File: src/rtl/hd_transfer_ctrl_pkg.sv
// Shared constants and types for the disk <-> memory block-copy controller.
// Widths and region sizes also appear in the OS memory map.
package hd_ctrl_pkg;

  localparam int unsigned DATA_WIDTH     = 32;
  localparam int unsigned DISK_SIZE      = 4096;
  localparam int unsigned MEM_ADDR_WIDTH = 15;
  localparam int unsigned CNT_WIDTH      = 13;
  localparam int unsigned REGION         = 2048;

  localparam logic DIR_LOAD  = 1'b0;
  localparam logic DIR_STORE = 1'b1;

  typedef enum logic [2:0] {
    IDLE,
    CHECK,
    READ,
    WRITE,
    FINISH
  } state_e;

endpackage

File: src/rtl/hd_transfer_ctrl_if.sv
// Request, status, disk and memory signals of the transfer controller.
// The controller is master of both the disk and the memory ports.
interface hd_transfer_ctrl_if;
  import hd_ctrl_pkg::*;

  logic                      start;
  logic                      dir;
  logic [DATA_WIDTH-1:0]     disk_base;
  logic [MEM_ADDR_WIDTH-1:0] mem_base;
  logic [CNT_WIDTH-1:0]      word_count;

  logic [DATA_WIDTH-1:0]     hd_address;
  logic                      hd_write_flag;
  logic [DATA_WIDTH-1:0]     hd_input_data;
  logic [DATA_WIDTH-1:0]     hd_output;

  logic [MEM_ADDR_WIDTH-1:0] mem_address;
  logic                      mem_write;
  logic [DATA_WIDTH-1:0]     mem_wdata;
  logic [DATA_WIDTH-1:0]     mem_rdata;

  logic                      busy;
  logic                      done;
  logic                      error;

  modport master (
    input  start, dir, disk_base, mem_base, word_count, hd_output, mem_rdata,
    output hd_address, hd_write_flag, hd_input_data,
    output mem_address, mem_write, mem_wdata,
    output busy, done, error
  );

  modport slave (
    output start, dir, disk_base, mem_base, word_count, hd_output, mem_rdata,
    input  hd_address, hd_write_flag, hd_input_data,
    input  mem_address, mem_write, mem_wdata,
    input  busy, done, error
  );

endinterface

File: src/rtl/hd_transfer_ctrl.sv
// Copies word_count words between disk and memory, one word per READ/WRITE pair.
// Bounds are checked once up front; a rejected request pulses error and writes nothing.
module hd_transfer_ctrl
  import hd_ctrl_pkg::*;
(
  input  logic               clk,
  input  logic               rst_n,
  hd_transfer_ctrl_if.master bus
);

  localparam int unsigned SUM_W     = DATA_WIDTH + 1;
  localparam int unsigned MEM_WORDS = 1 << MEM_ADDR_WIDTH;

  state_e                    state, state_nxt;
  logic [CNT_WIDTH-1:0]      idx, idx_nxt;
  logic                      dir_q;
  logic [DATA_WIDTH-1:0]     disk_base_q;
  logic [MEM_ADDR_WIDTH-1:0] mem_base_q;
  logic [CNT_WIDTH-1:0]      count_q;

  logic [DATA_WIDTH-1:0]     hd_addr_q, hd_addr_nxt;
  logic [MEM_ADDR_WIDTH-1:0] mem_addr_q, mem_addr_nxt;
  logic                      hd_we_q, hd_we_nxt;
  logic                      mem_we_q, mem_we_nxt;
  logic                      busy_q, busy_nxt;
  logic                      done_q, done_nxt;
  logic                      error_q, error_nxt;

  logic disk_oob_c, mem_oob_c;

  // Sums carry one extra bit so a large base cannot wrap past the limit.
  assign disk_oob_c = (SUM_W'(disk_base_q) + SUM_W'(count_q)) > SUM_W'(DISK_SIZE);
  assign mem_oob_c  = (SUM_W'(mem_base_q) + SUM_W'(count_q)) > SUM_W'(MEM_WORDS);

  always_ff @(posedge clk or negedge rst_n) begin
    if (!rst_n) begin
      state       <= IDLE;
      idx         <= '0;
      dir_q       <= DIR_LOAD;
      disk_base_q <= '0;
      mem_base_q  <= '0;
      count_q     <= '0;
      hd_addr_q   <= '0;
      mem_addr_q  <= '0;
      hd_we_q     <= 1'b0;
      mem_we_q    <= 1'b0;
      busy_q      <= 1'b0;
      done_q      <= 1'b0;
      error_q     <= 1'b0;
    end else begin
      state      <= state_nxt;
      idx        <= idx_nxt;
      hd_addr_q  <= hd_addr_nxt;
      mem_addr_q <= mem_addr_nxt;
      hd_we_q    <= hd_we_nxt;
      mem_we_q   <= mem_we_nxt;
      busy_q     <= busy_nxt;
      done_q     <= done_nxt;
      error_q    <= error_nxt;
      if (state == IDLE && bus.start) begin
        dir_q       <= bus.dir;
        disk_base_q <= bus.disk_base;
        mem_base_q  <= bus.mem_base;
        count_q     <= bus.word_count;
      end
    end
  end

  // Outputs are decoded from the next state so they line up with the state register.
  always_comb begin
    logic [DATA_WIDTH-1:0]     disk_addr;
    logic [MEM_ADDR_WIDTH-1:0] mem_addr;

    state_nxt    = state;
    idx_nxt      = idx;
    hd_addr_nxt  = hd_addr_q;
    mem_addr_nxt = mem_addr_q;
    hd_we_nxt    = 1'b0;
    mem_we_nxt   = 1'b0;
    error_nxt    = 1'b0;
    disk_addr    = '0;
    mem_addr     = '0;

    case (state)
      IDLE: begin
        if (bus.start) state_nxt = CHECK;
      end
      CHECK: begin
        if (disk_oob_c || mem_oob_c) begin
          error_nxt = 1'b1;
          state_nxt = IDLE;
        end else if (count_q == '0) begin
          state_nxt = FINISH;
        end else begin
          idx_nxt   = '0;
          state_nxt = READ;
        end
      end
      READ: begin
        state_nxt = WRITE;
      end
      WRITE: begin
        idx_nxt   = idx + CNT_WIDTH'(1);
        state_nxt = (idx_nxt == count_q) ? FINISH : READ;
      end
      FINISH: begin
        state_nxt = IDLE;
      end
      default: begin
        state_nxt = IDLE;
      end
    endcase

    disk_addr = disk_base_q + DATA_WIDTH'(idx_nxt);
    mem_addr  = mem_base_q + MEM_ADDR_WIDTH'(idx_nxt);

    if (state_nxt == READ) begin
      if (dir_q == DIR_LOAD) hd_addr_nxt  = disk_addr;
      else                   mem_addr_nxt = mem_addr;
    end

    if (state_nxt == WRITE) begin
      if (dir_q == DIR_LOAD) begin
        mem_addr_nxt = mem_addr;
        mem_we_nxt   = 1'b1;
      end else begin
        hd_addr_nxt = disk_addr;
        hd_we_nxt   = 1'b1;
      end
    end

    busy_nxt = (state_nxt != IDLE);
    done_nxt = (state_nxt == FINISH);
  end

  assign bus.hd_address    = hd_addr_q;
  assign bus.hd_write_flag = hd_we_q;
  assign bus.mem_address   = mem_addr_q;
  assign bus.mem_write     = mem_we_q;
  assign bus.busy          = busy_q;
  assign bus.done          = done_q;
  assign bus.error         = error_q;

  // Source read data only arrives during WRITE, so write data is a gated pass-through.
  assign bus.mem_wdata     = mem_we_q ? bus.hd_output : '0;
  assign bus.hd_input_data = hd_we_q  ? bus.mem_rdata : '0;

endmodule

File: src/flat_wrapper.sv
// flat-port wrapper written by rule: the top's interface ports become plain ports
module hd_transfer_ctrl_flat import hd_ctrl_pkg::*;
  (clk, rst_n, bus_start, bus_dir, bus_disk_base, bus_mem_base, bus_word_count, bus_hd_output, bus_mem_rdata, bus_hd_address, bus_hd_write_flag, bus_hd_input_data, bus_mem_address, bus_mem_write, bus_mem_wdata, bus_busy, bus_done, bus_error);
  hd_transfer_ctrl_if bus_i ();
  input  logic clk;
  input  logic rst_n;
  input wire logic [$bits(bus_i.start)-1:0] bus_start;
  input wire logic [$bits(bus_i.dir)-1:0] bus_dir;
  input wire logic [$bits(bus_i.disk_base)-1:0] bus_disk_base;
  input wire logic [$bits(bus_i.mem_base)-1:0] bus_mem_base;
  input wire logic [$bits(bus_i.word_count)-1:0] bus_word_count;
  input wire logic [$bits(bus_i.hd_output)-1:0] bus_hd_output;
  input wire logic [$bits(bus_i.mem_rdata)-1:0] bus_mem_rdata;
  output wire logic [$bits(bus_i.hd_address)-1:0] bus_hd_address;
  output wire logic [$bits(bus_i.hd_write_flag)-1:0] bus_hd_write_flag;
  output wire logic [$bits(bus_i.hd_input_data)-1:0] bus_hd_input_data;
  output wire logic [$bits(bus_i.mem_address)-1:0] bus_mem_address;
  output wire logic [$bits(bus_i.mem_write)-1:0] bus_mem_write;
  output wire logic [$bits(bus_i.mem_wdata)-1:0] bus_mem_wdata;
  output wire logic [$bits(bus_i.busy)-1:0] bus_busy;
  output wire logic [$bits(bus_i.done)-1:0] bus_done;
  output wire logic [$bits(bus_i.error)-1:0] bus_error;
  assign bus_i.start = bus_start;
  assign bus_i.dir = bus_dir;
  assign bus_i.disk_base = bus_disk_base;
  assign bus_i.mem_base = bus_mem_base;
  assign bus_i.word_count = bus_word_count;
  assign bus_i.hd_output = bus_hd_output;
  assign bus_i.mem_rdata = bus_mem_rdata;
  assign bus_hd_address = bus_i.hd_address;
  assign bus_hd_write_flag = bus_i.hd_write_flag;
  assign bus_hd_input_data = bus_i.hd_input_data;
  assign bus_mem_address = bus_i.mem_address;
  assign bus_mem_write = bus_i.mem_write;
  assign bus_mem_wdata = bus_i.mem_wdata;
  assign bus_busy = bus_i.busy;
  assign bus_done = bus_i.done;
  assign bus_error = bus_i.error;
  hd_transfer_ctrl u_core (.clk(clk), .rst_n(rst_n), .bus(bus_i));
endmodule
File: config.mk
export PLATFORM = ihp-sg13g2
export DESIGN_NAME = hd_transfer_ctrl_flat
export DESIGN_NICKNAME = d
export VERILOG_FILES = /design/src/rtl/hd_transfer_ctrl_pkg.sv /design/src/rtl/hd_transfer_ctrl_if.sv /design/src/rtl/hd_transfer_ctrl.sv /design/src/flat_wrapper.sv
export SDC_FILE = /design/constraint.sdc
export NUM_CORES = 1
export LEC_CHECK = 0
export ABC_AREA = 1
export ABC_CLOCK_PERIOD_IN_PS = 4000
export BUFFER_PORTS_ARGS = -buffer_cell sg13g2_buf_2
export CELL_PAD_IN_SITES_DETAIL_PLACEMENT = 1
export CELL_PAD_IN_SITES_GLOBAL_PLACEMENT = 1
export CORE_ASPECT_RATIO = 0.7
export CORE_MARGIN = 20
export CORE_UTILIZATION = 41
export DETAILED_ROUTE_END_ITERATION = 10
export PLACE_DENSITY = 0.84
export SLEW_MARGIN = 10
export SYNTH_ARGS = -nofsm -noshare
export SYNTH_HDL_FRONTEND = slang
export SYNTH_SLANG_ARGS = --single-unit
File: constraint.sdc
create_clock -name clk -period 4 [get_ports clk]
set_input_delay 1.2 -clock clk [delete_from_list [all_inputs] [get_ports clk]]
set_output_delay 1.2 -clock clk [all_outputs]
set_load 0.005 [all_outputs]
==> results of run 1 <==
-- Yosys cell counts (2+ instances only) --
cell	n	area share, %
a21o_1	6	0.48
a21oi_1	111	6.3
and2_1	6	0.34
buf_1	38	1.7
buf_2	7	0.40
buf_4	3	0.27
buf_8	3	0.44
dfrbpq_1	128	39
inv_1	236	8.0
inv_2	3	0.14
mux2_1	8	0.91
nand2_1	286	13
nand2_2	42	2.9
nand2b_1	31	1.8
nand3_1	74	4.2
nand4_1	14	0.95
nor2_1	154	7.0
nor2_2	7	0.48
nor2b_1	18	1.0
nor2b_2	2	0.16
nor3_1	15	0.85
nor3_2	3	0.31
nor4_1	7	0.48
o21ai_1	44	2.5
or2_1	2	0.11
xnor2_1	43	3.9
xor2_1	22	2.0
-- worst max-delay path, delay by kind of cell (launching register included) --
| family | cells | cell delay [ps] |
|---|---|---|
| AO/OA/AOI/OAI | 1 | 140 |
| AND/OR/NAND/NOR | 37 | 3010 |
| buffers and inverters | 3 | 310 |
| flip-flops | 1 | 220 |
| XOR/XNOR | 1 | 140 |
-- routing by layer --
layer | track usage [%] | up-vias | wire length [microns]
Metal4 | 0.0383 | 2 | 680
Metal3 | 18.2 | 112 | 22500
Metal1 | - | 4897 | -
Metal2 | 21.8 | 4231 | 22200
Metal5 | 0 | - | 3
-- per-stage QoR --
| stage | total power [mW] | hold slack, ps | worst slack, ps | util, % | std cells |
|---|---|---|---|---|---|
| floorplan | 2.20 | 259 | 802 | - | 1317 |
| global placement | 2.36 | 279 | 178 | 47.7 | 1578 |
| detailed placement | 2.38 | 286 | -89.8 | 47.7 | 1578 |
| CTS | 4.07 | 294 | 3.24 | 51.8 | 1634 |
| global route | 4.27 | 315 | -295 | 53.5 | 1695 |
| finish | 4.13 | 290 | 94.6 | 53.5 | 1695 |
-- logic make-up after synthesis --
family	synth area share [%]
muxes	0.907
and+or+nand+nor	33.6
DFF	39.2
AOI/OAI and AO/OA	9.42
buffers and inverters	11.0
xor gates and xnor gates	5.89
-- timing repair --
action	4_1_cts	5_1_grt
pin swaps	2	32
setup buffers	7	61
hold buffers	0	0
setup endpoints to repair	16	29
gates resized for setup	2	53
endpoints found under the hold margin	0	0
-- cell type report --
cell class	instances	share of cell area, %
multi-input combinational	899	39.7
sequential	128	30.6
timing repair buffer	380	15.9
clock buffer	49	7.34
inverter	239	6.39
-- registers in the layout (all words and copies together), names as in the netlist, 2 cells and up --
register and count:
u_core.idx 13, u_core.state 2, u_core.bus.mem_address 15, u_core.disk_base_q 32, u_core.mem_base_q 15, u_core.bus.hd_address 32
u_core.count_q 13
-- worst paths after layout --
| check | to | slack (ps) |
|---|---|---|
| max | u_core.bus.mem_address[14] | 90 |
| min | u_core.bus.hd_address[1] | 290 |
| max reg2reg | u_core.bus.mem_address[14] | 90 |
| min reg2reg | u_core.bus.hd_address[1] | 290 |
| max in group asynchronous | u_core.bus.mem_address[6] | 2110 |
| min in group asynchronous | u_core.bus.hd_address[15] | 1100 |
-- power by group --
group	switching (mW)	internal (mW)
Clock	0.501	1.18
Sequential	0.0662	1.77
Combinational	0.368	0.238
Total	0.935	3.19
==> qor.yml, run 1 <==
placement:
  dp_hpwl_microns: 36200
  post_dp_cell_area_sq_um: 18300
  io_buffers: 243
  routabilityCongestion: 0.608
clocking:
  path_clk_slew_ps: 20
  clkLatencyLatePin_ps: 370
  clock_path_buffers: 3
  cts_tree: "done"
  cts_sinks: 128
  cts_max_level: 5
  cts_buffers: 49
  cts-root-buf: "buf_8"
die:
  dieArea_sq_um: 56700
  taps: 0
  ios: 244
  fp-row-count: 43
  initial_utilization_pct: 41.8
  die_h_microns: 205
  core_area_sq_um: 38300
  die-width_microns: 276
critical_path:
  path_common_cell: "nand2_2"
  path_class: "flip-flop to flip-flop"
  r2r_cells: 42
  critPathLaunchType: "flip-flop"
  worst_path_largest_cell_delay_ps: 220
  end_kind: "flip-flop"
  critPathRequiredTime_ps: 4250
  r2r_start: "u_core.count_q[1]"
  setup.worst_path.start: "u_core.count_q[1]"
  cp_max_fo: 6
  crit_arrival_ps: 4150
  cp_slowest_cell: "dfrbpq_2"
sta:
  fin_crit_ps: 3910
  drv_fanout: 1
  finalSetupViolCount: 0
  finalCritPeriodShare_pct: 97.6
  maxSlewHeadroom_pct: 85.6
  grt_setup_unrepaired: "yes"
  max_slew.worst_pin.slew_ps: 362
  hold_viol: 0
  finalMaxSlewViolations: 0
  finalSetupTns_ps: 0
  fmax_mhz: 256
  finalClockSkew_ps: 6.57
grt:
  track_usage_pct: 9.93
  grt_max_degree: 17
  grt_pass1_vias: 9526
  grt_first_pass_wirelength_microns: 66000
  grt_antenna_before_repair: 0
  overflow: 0
power:
  p_per_area_nw_per_um2: 201
  ir_drop_mv: 10.1
  power_leakage_nw: 1040
synthesis:
  syn_nets: 1445
  yosysWarnings: 1
  ys_types: 31
  ys_seq_area_share_pct: 39.2
  synth_area_sq_um: 16000
  postSynthAreaPerCell_sq_um: 12.2
  yosys_most_used_dff: "dfrbpq_1"
  synth-seq-cells: 128
  synth_cells: 1317
min_path:
  min_from: "u_core.bus.hd_address[1]"
  holdCritPathClass: "flip-flop to flip-flop"
  holdPathStages: 2
drt:
  ant_nets: 0
  wl_microns: 45400
  dr_total_vias: 9242
  drc_errors: 0
  first_pass_iters: 4
  wl_per_cell_microns: 26.8
  drt_iter0_markers: 354
  viasPerCell: 5.45
layout:
  fin_area_sq_um: 20500
  num_antenna_cells: 0
  mostFrequentLayoutCells: "nand2_1 (265), buf_2 (250), inv_1 (234), nor2_1 (149), buf_1 (126)"
  drive_gt1_share_pct: 24.0
  multi_input_area_sq_um: 8140
  layout_commonest_cell: "nand2_1"
  area_growth_pct: 28.1
  n_fill_cell: 2920
  final_nets: 1825
  seqCellArea_sq_um: 6280
job:
  max_cap_viol_count: 0
status:
  status: "finished, violations left"
  failed_checks: "max-fanout violations"
Note: power is estimated with default switching activity, not from simulation.
==> inputs of run 2 (changes only) <==
Settings changed: PLACE_DENSITY 0.84 to default, PLACE_DENSITY_LB_ADDON from default to 0.1.
==> qor.yml, run 2 (synthesis gave the netlist of run 1 again) <==
layout:
  stdcell_count: 1712
  layout_commonest_cell: "nand2_1"
  num_antenna_cells: 0
  area_growth_pct: 28.5
  final_nets: 1842
  mostFrequentLayoutCells: "nand2_1 (266), buf_2 (249), inv_1 (235), nor2_1 (147), buf_1 (145)"
  drive_gt1_share_pct: 23.4
  post-route-util_pct: 53.7
grt:
  grt_antenna_before_repair: 0
  track_usage_pct: 10.0
  grt_pass1_vias: 9732
  grt_first_pass_wirelength_microns: 66700
  grt_max_degree: 17
  overflow: 0
power:
  combPwrFrac_pct: 14.5
  p_clk_share_pct: 40.8
  p_per_area_nw_per_um2: 200
  power.internal_mw: 3.19
  p_sw_mw: 0.914
  power_leakage_nw: 1040
  total_power_mw: 4.11
  ir_drop_mv: 8.39
  swShare_pct: 22.3
  power.share.sequential_pct: 44.7
sta:
  finalClockSkew_ps: 10.7
  finalSetupViolCount: 0
  maxSlewHeadroom_pct: 83.1
  fin_crit_ps: 3900
  grt_setup_unrepaired: "yes"
  drv_fanout: 1
  finalSetupTns_ps: 0
  finalMaxSlewViolations: 0
  finalCritPeriodShare_pct: 97.5
  max_slew.worst_pin.slew_ps: 423
  hold_viol: 0
  fmax_mhz: 256
clocking:
  cts_tree: "done"
  clkLatencyLatePin_ps: 370
  cts_hold_buf: 0
  cts-root-buf: "buf_8"
  clock_path_buffers: 3
  cts_buffers: 49
  path_clk_slew_ps: 20
  cts_max_level: 5
  cts_sinks: 128
critical_path:
  cp_max_fo: 7
  critPathBufInv: 3
  worst_path_largest_cell_delay_ps: 230
  path_delay_family: "simple AND/OR/NAND/NOR gates"
  crit_arrival_ps: 4150
  critPathLaunchType: "flip-flop"
  rrSetupSlack_ps: 100
  critPathRequiredTime_ps: 4240
  path_class: "flip-flop to flip-flop"
  cp_slowest_cell: "dfrbpq_2"
  path_common_cell: "nand2_2"
  end_kind: "flip-flop"
placement:
  dp_hpwl_microns: 36600
  placed_cells: 1590
  routabilityCongestion: 0.594
  io_buffers: 243
drt:
  viasPerCell: 5.39
  drc_errors: 0
  drt_iter0_markers: 337
  first_pass_iters: 4
  dr_total_vias: 9222
  ant_nets: 0
  wl_per_cell_microns: 26.1
  wl_microns: 44600
min_path:
  holdCritPathClass: "flip-flop to flip-flop"
die:
  fp-row-count: 43
  dieArea_sq_um: 56700
  taps: 0
  die-width_microns: 276
  die_h_microns: 205
  initial_utilization_pct: 41.8
  ios: 244
  core_area_sq_um: 38300
status:
  failed_checks: "max-fanout violations"
  status: "finished, violations left"
job:
  max_cap_viol_count: 0
==> run 2: final timing paths <==
check	endpoint	startpoint	cells past startpoint
hold / removal	u_core.bus.hd_address[29]	u_core.bus.hd_address[29]	2
min in group asynchronous	u_core.disk_base_q[14]	rst_n	2
setup reg to reg	u_core.bus.hd_address[28]	u_core.count_q[1]	44
setup / recovery	u_core.bus.hd_address[28]	u_core.count_q[1]	44
hold reg to reg	u_core.bus.hd_address[29]	u_core.bus.hd_address[29]	2
max in group asynchronous	u_core.bus.mem_address[3]	rst_n	4
==> run 2: cell type report <==
type / count / area [sq um]
sequential: 128 / 6280
clock buffer: 49 / 1500
timing repair buffer: 397 / 3360
fill: 2886 / 17700
inverter: 239 / 1310
multi-input combinational: 899 / 8110
==> run 2: metal layers <==
layer   global-route usage, %  wire [microns]
Metal2                   22.2           22400
Metal3                   18.2           21900
Metal4                      0             346
Metal5                      0               0
==> run 2: worst reg2reg max path, delay by kind of cell (launching register included) <==
kind / cells / stage delay [ps]
AOI/OAI and AO/OA: 3 / 320
DFF: 1 / 230
and+or+nand+nor: 38 / 2950
buffers and inverters: 3 / 300
==> run 2: power by group through the flow <==
stage | clock [mW] | sequential, mW | combinational [mW]
floorplan | 0 | 1.81 | 0.392
global placement | 0 | 1.84 | 0.532
detailed placement | 0 | 1.84 | 0.543
CTS | 1.69 | 1.83 | 0.547
global route | 1.76 | 1.85 | 0.664
finish | 1.67 | 1.84 | 0.594
==> run 2: through the flow <==
stage / hold slack, ps / instance area, sq um / setup WS, ps
after floorplan: 259 / 16000 / 802
after global placement: 288 / 18400 / 147
after detailed placement: 278 / 18400 / -31.2
after CTS: 297 / 19900 / 11.4
after global routing: 311 / 20600 / -255
final: 293 / 20600 / 99.1
==> run 2: what timing repair did <==
action	CTS	global route
setup endpoints to repair	4	31
endpoints found under the hold margin	0	0
pin swaps	1	35
gates resized for setup	0	49
setup buffers	2	71
cloned	0	0
==> inputs of run 3 (changes only) <==
Settings changed: PLACE_DENSITY from default to 0.85, PLACE_DENSITY_LB_ADDON 0.1 to default.
==> qor.yml, run 3 (synthesis gave the netlist of run 1 again) <==
critical_path:
  critPathRequiredTime_ps: 4260
  path_common_cell: "nand2_2"
  path_class: "flip-flop to flip-flop"
  cp_max_fo: 7
  end_kind: "flip-flop"
  worst_path_largest_cell_delay_ps: 230
  cp_slowest_cell: "dfrbpq_2"
  crit_arrival_ps: 4220
  critPathLaunchType: "flip-flop"
grt:
  grt_first_pass_wirelength_microns: 67700
  grt_pass1_vias: 9780
  grt_max_degree: 17
  overflow: 0
  track_usage_pct: 10.2
  grt_antenna_before_repair: 0
sta:
  hold_viol: 0
  maxSlewHeadroom_pct: 85.3
  finalCritPeriodShare_pct: 99.2
  grt_setup_unrepaired: "yes"
  drv_fanout: 1
  fin_hold_ws_ps: 286
  fin_crit_ps: 3970
  fmax_mhz: 252
  finalClockSkew_ps: 12.5
  setup_slack_ps: 33.3
  finalSetupTns_ps: 0
  max_slew.worst_pin.slew_ps: 368
  finalMaxSlewViolations: 0
  finalSetupViolCount: 0
clocking:
  cts_sinks: 128
  cts_max_level: 5
  clkLatencyLatePin_ps: 380
  cts_hold_buf: 0
  cts-root-buf: "buf_8"
  clock_path_buffers: 3
  path_clk_slew_ps: 20
  cts_buffers: 49
  cts_tree: "done"
die:
  core_area_sq_um: 38300
  taps: 0
  die-width_microns: 276
  die_h_microns: 205
  fp-row-count: 43
  dieArea_sq_um: 56700
  initial_utilization_pct: 41.8
  ios: 244
drt:
  dr_total_vias: 9420
  wl_per_cell_microns: 27.2
  first_pass_iters: 5
  drt_iter0_markers: 447
  viasPerCell: 5.52
  wl_microns: 46400
  ant_nets: 0
  drc_errors: 0
status:
  failed_checks: "max-fanout violations"
  status: "finished, violations left"
placement:
  dp_hpwl_microns: 36500
  post-place-ws_ps: -126
  routabilityCongestion: 0.605
  io_buffers: 243
  placed_cells: 1584
layout:
  final_nets: 1836
  n_fill_cell: 2910
  layout_commonest_cell: "nand2_1"
  drive_gt1_share_pct: 24.0
  stdcell_count: 1706
  area_growth_pct: 28.8
  mostFrequentLayoutCells: "nand2_1 (269), buf_2 (246), inv_1 (233), nor2_1 (148), buf_1 (136)"
  post-route-util_pct: 53.8
  num_antenna_cells: 0
min_path:
  holdCritPathClass: "flip-flop to flip-flop"
power:
  power_leakage_nw: 1030
  p_per_area_nw_per_um2: 201
  ir_drop_mv: 5.74
job:
  max_cap_viol_count: 0
[run 3: changes by cell type in the layout (fill, tap and decap cells not counted), sizes merged]
cell / previous run / this run
buf: 446 / 440
[run 3: worst paths after layout]
kind	to	from	slack (ps)	cells after the start
max	u_core.bus.mem_address[14]	u_core.count_q[1]	30	45
min	u_core.bus.mem_write	u_core.dir_q	290	1
max reg2reg	u_core.bus.mem_address[14]	u_core.count_q[1]	30	45
min reg2reg	u_core.bus.mem_write	u_core.dir_q	290	1
max in group asynchronous	u_core.idx[0]	rst_n	2050	4
min in group asynchronous	u_core.bus.hd_address[14]	rst_n	1200	2
[run 3: critical path: cells and delay by family, from the launching register on]
| kind | cells | cell delay, ps |
|---|---|---|
| DFF | 1 | 230 |
| AOI/OAI and AO/OA | 3 | 300 |
| and+or+nand+nor | 39 | 2980 |
| xor gates and xnor gates | 1 | 110 |
| buffers and inverters | 2 | 200 |
[run 3: routing by layer]
layer / GRT usage, % / routed length [microns] / up-vias / share of wire [%]
Metal5: 0 / 0 / - / 0
Metal4: 0.0460 / 737 / 0 / 1.6
Metal3: 18.3 / 22600 / 130 / 49
Metal2: 23.1 / 23100 / 4357 / 50
Metal1: - / - / 4933 / -
[run 3: metrics by stage]
stage	area, sq um	power [mW]
finish	20600	4.14
global route	20600	4.28
CTS	20000	4.08
detailed placement	18300	2.39
global placement	18300	2.36
floorplan	16000	2.20
[run 3: report_power, final]
group | internal (mW) | switching [mW]
clock network | 1.18 | 0.502
registers | 1.77 | 0.0679
logic | 0.237 | 0.372
[run 3: cell type report]
cell class                      instances  area (sq um)  share of cell area (%)
Multi-Input combinational cell        899          8130                    39.4
Inverter                              239          1320                    6.42
Timing Repair Buffer                  391          3380                    16.4
Clock buffer                           49          1500                    7.29
Sequential cell                       128          6290                    30.5
[run 3: repair_timing]
item / CTS / global route
endpoints found under the setup margin: 21 / 28
setup buffers: 14 / 60
gates resized for setup: 6 / 51
pin swaps: 3 / 32
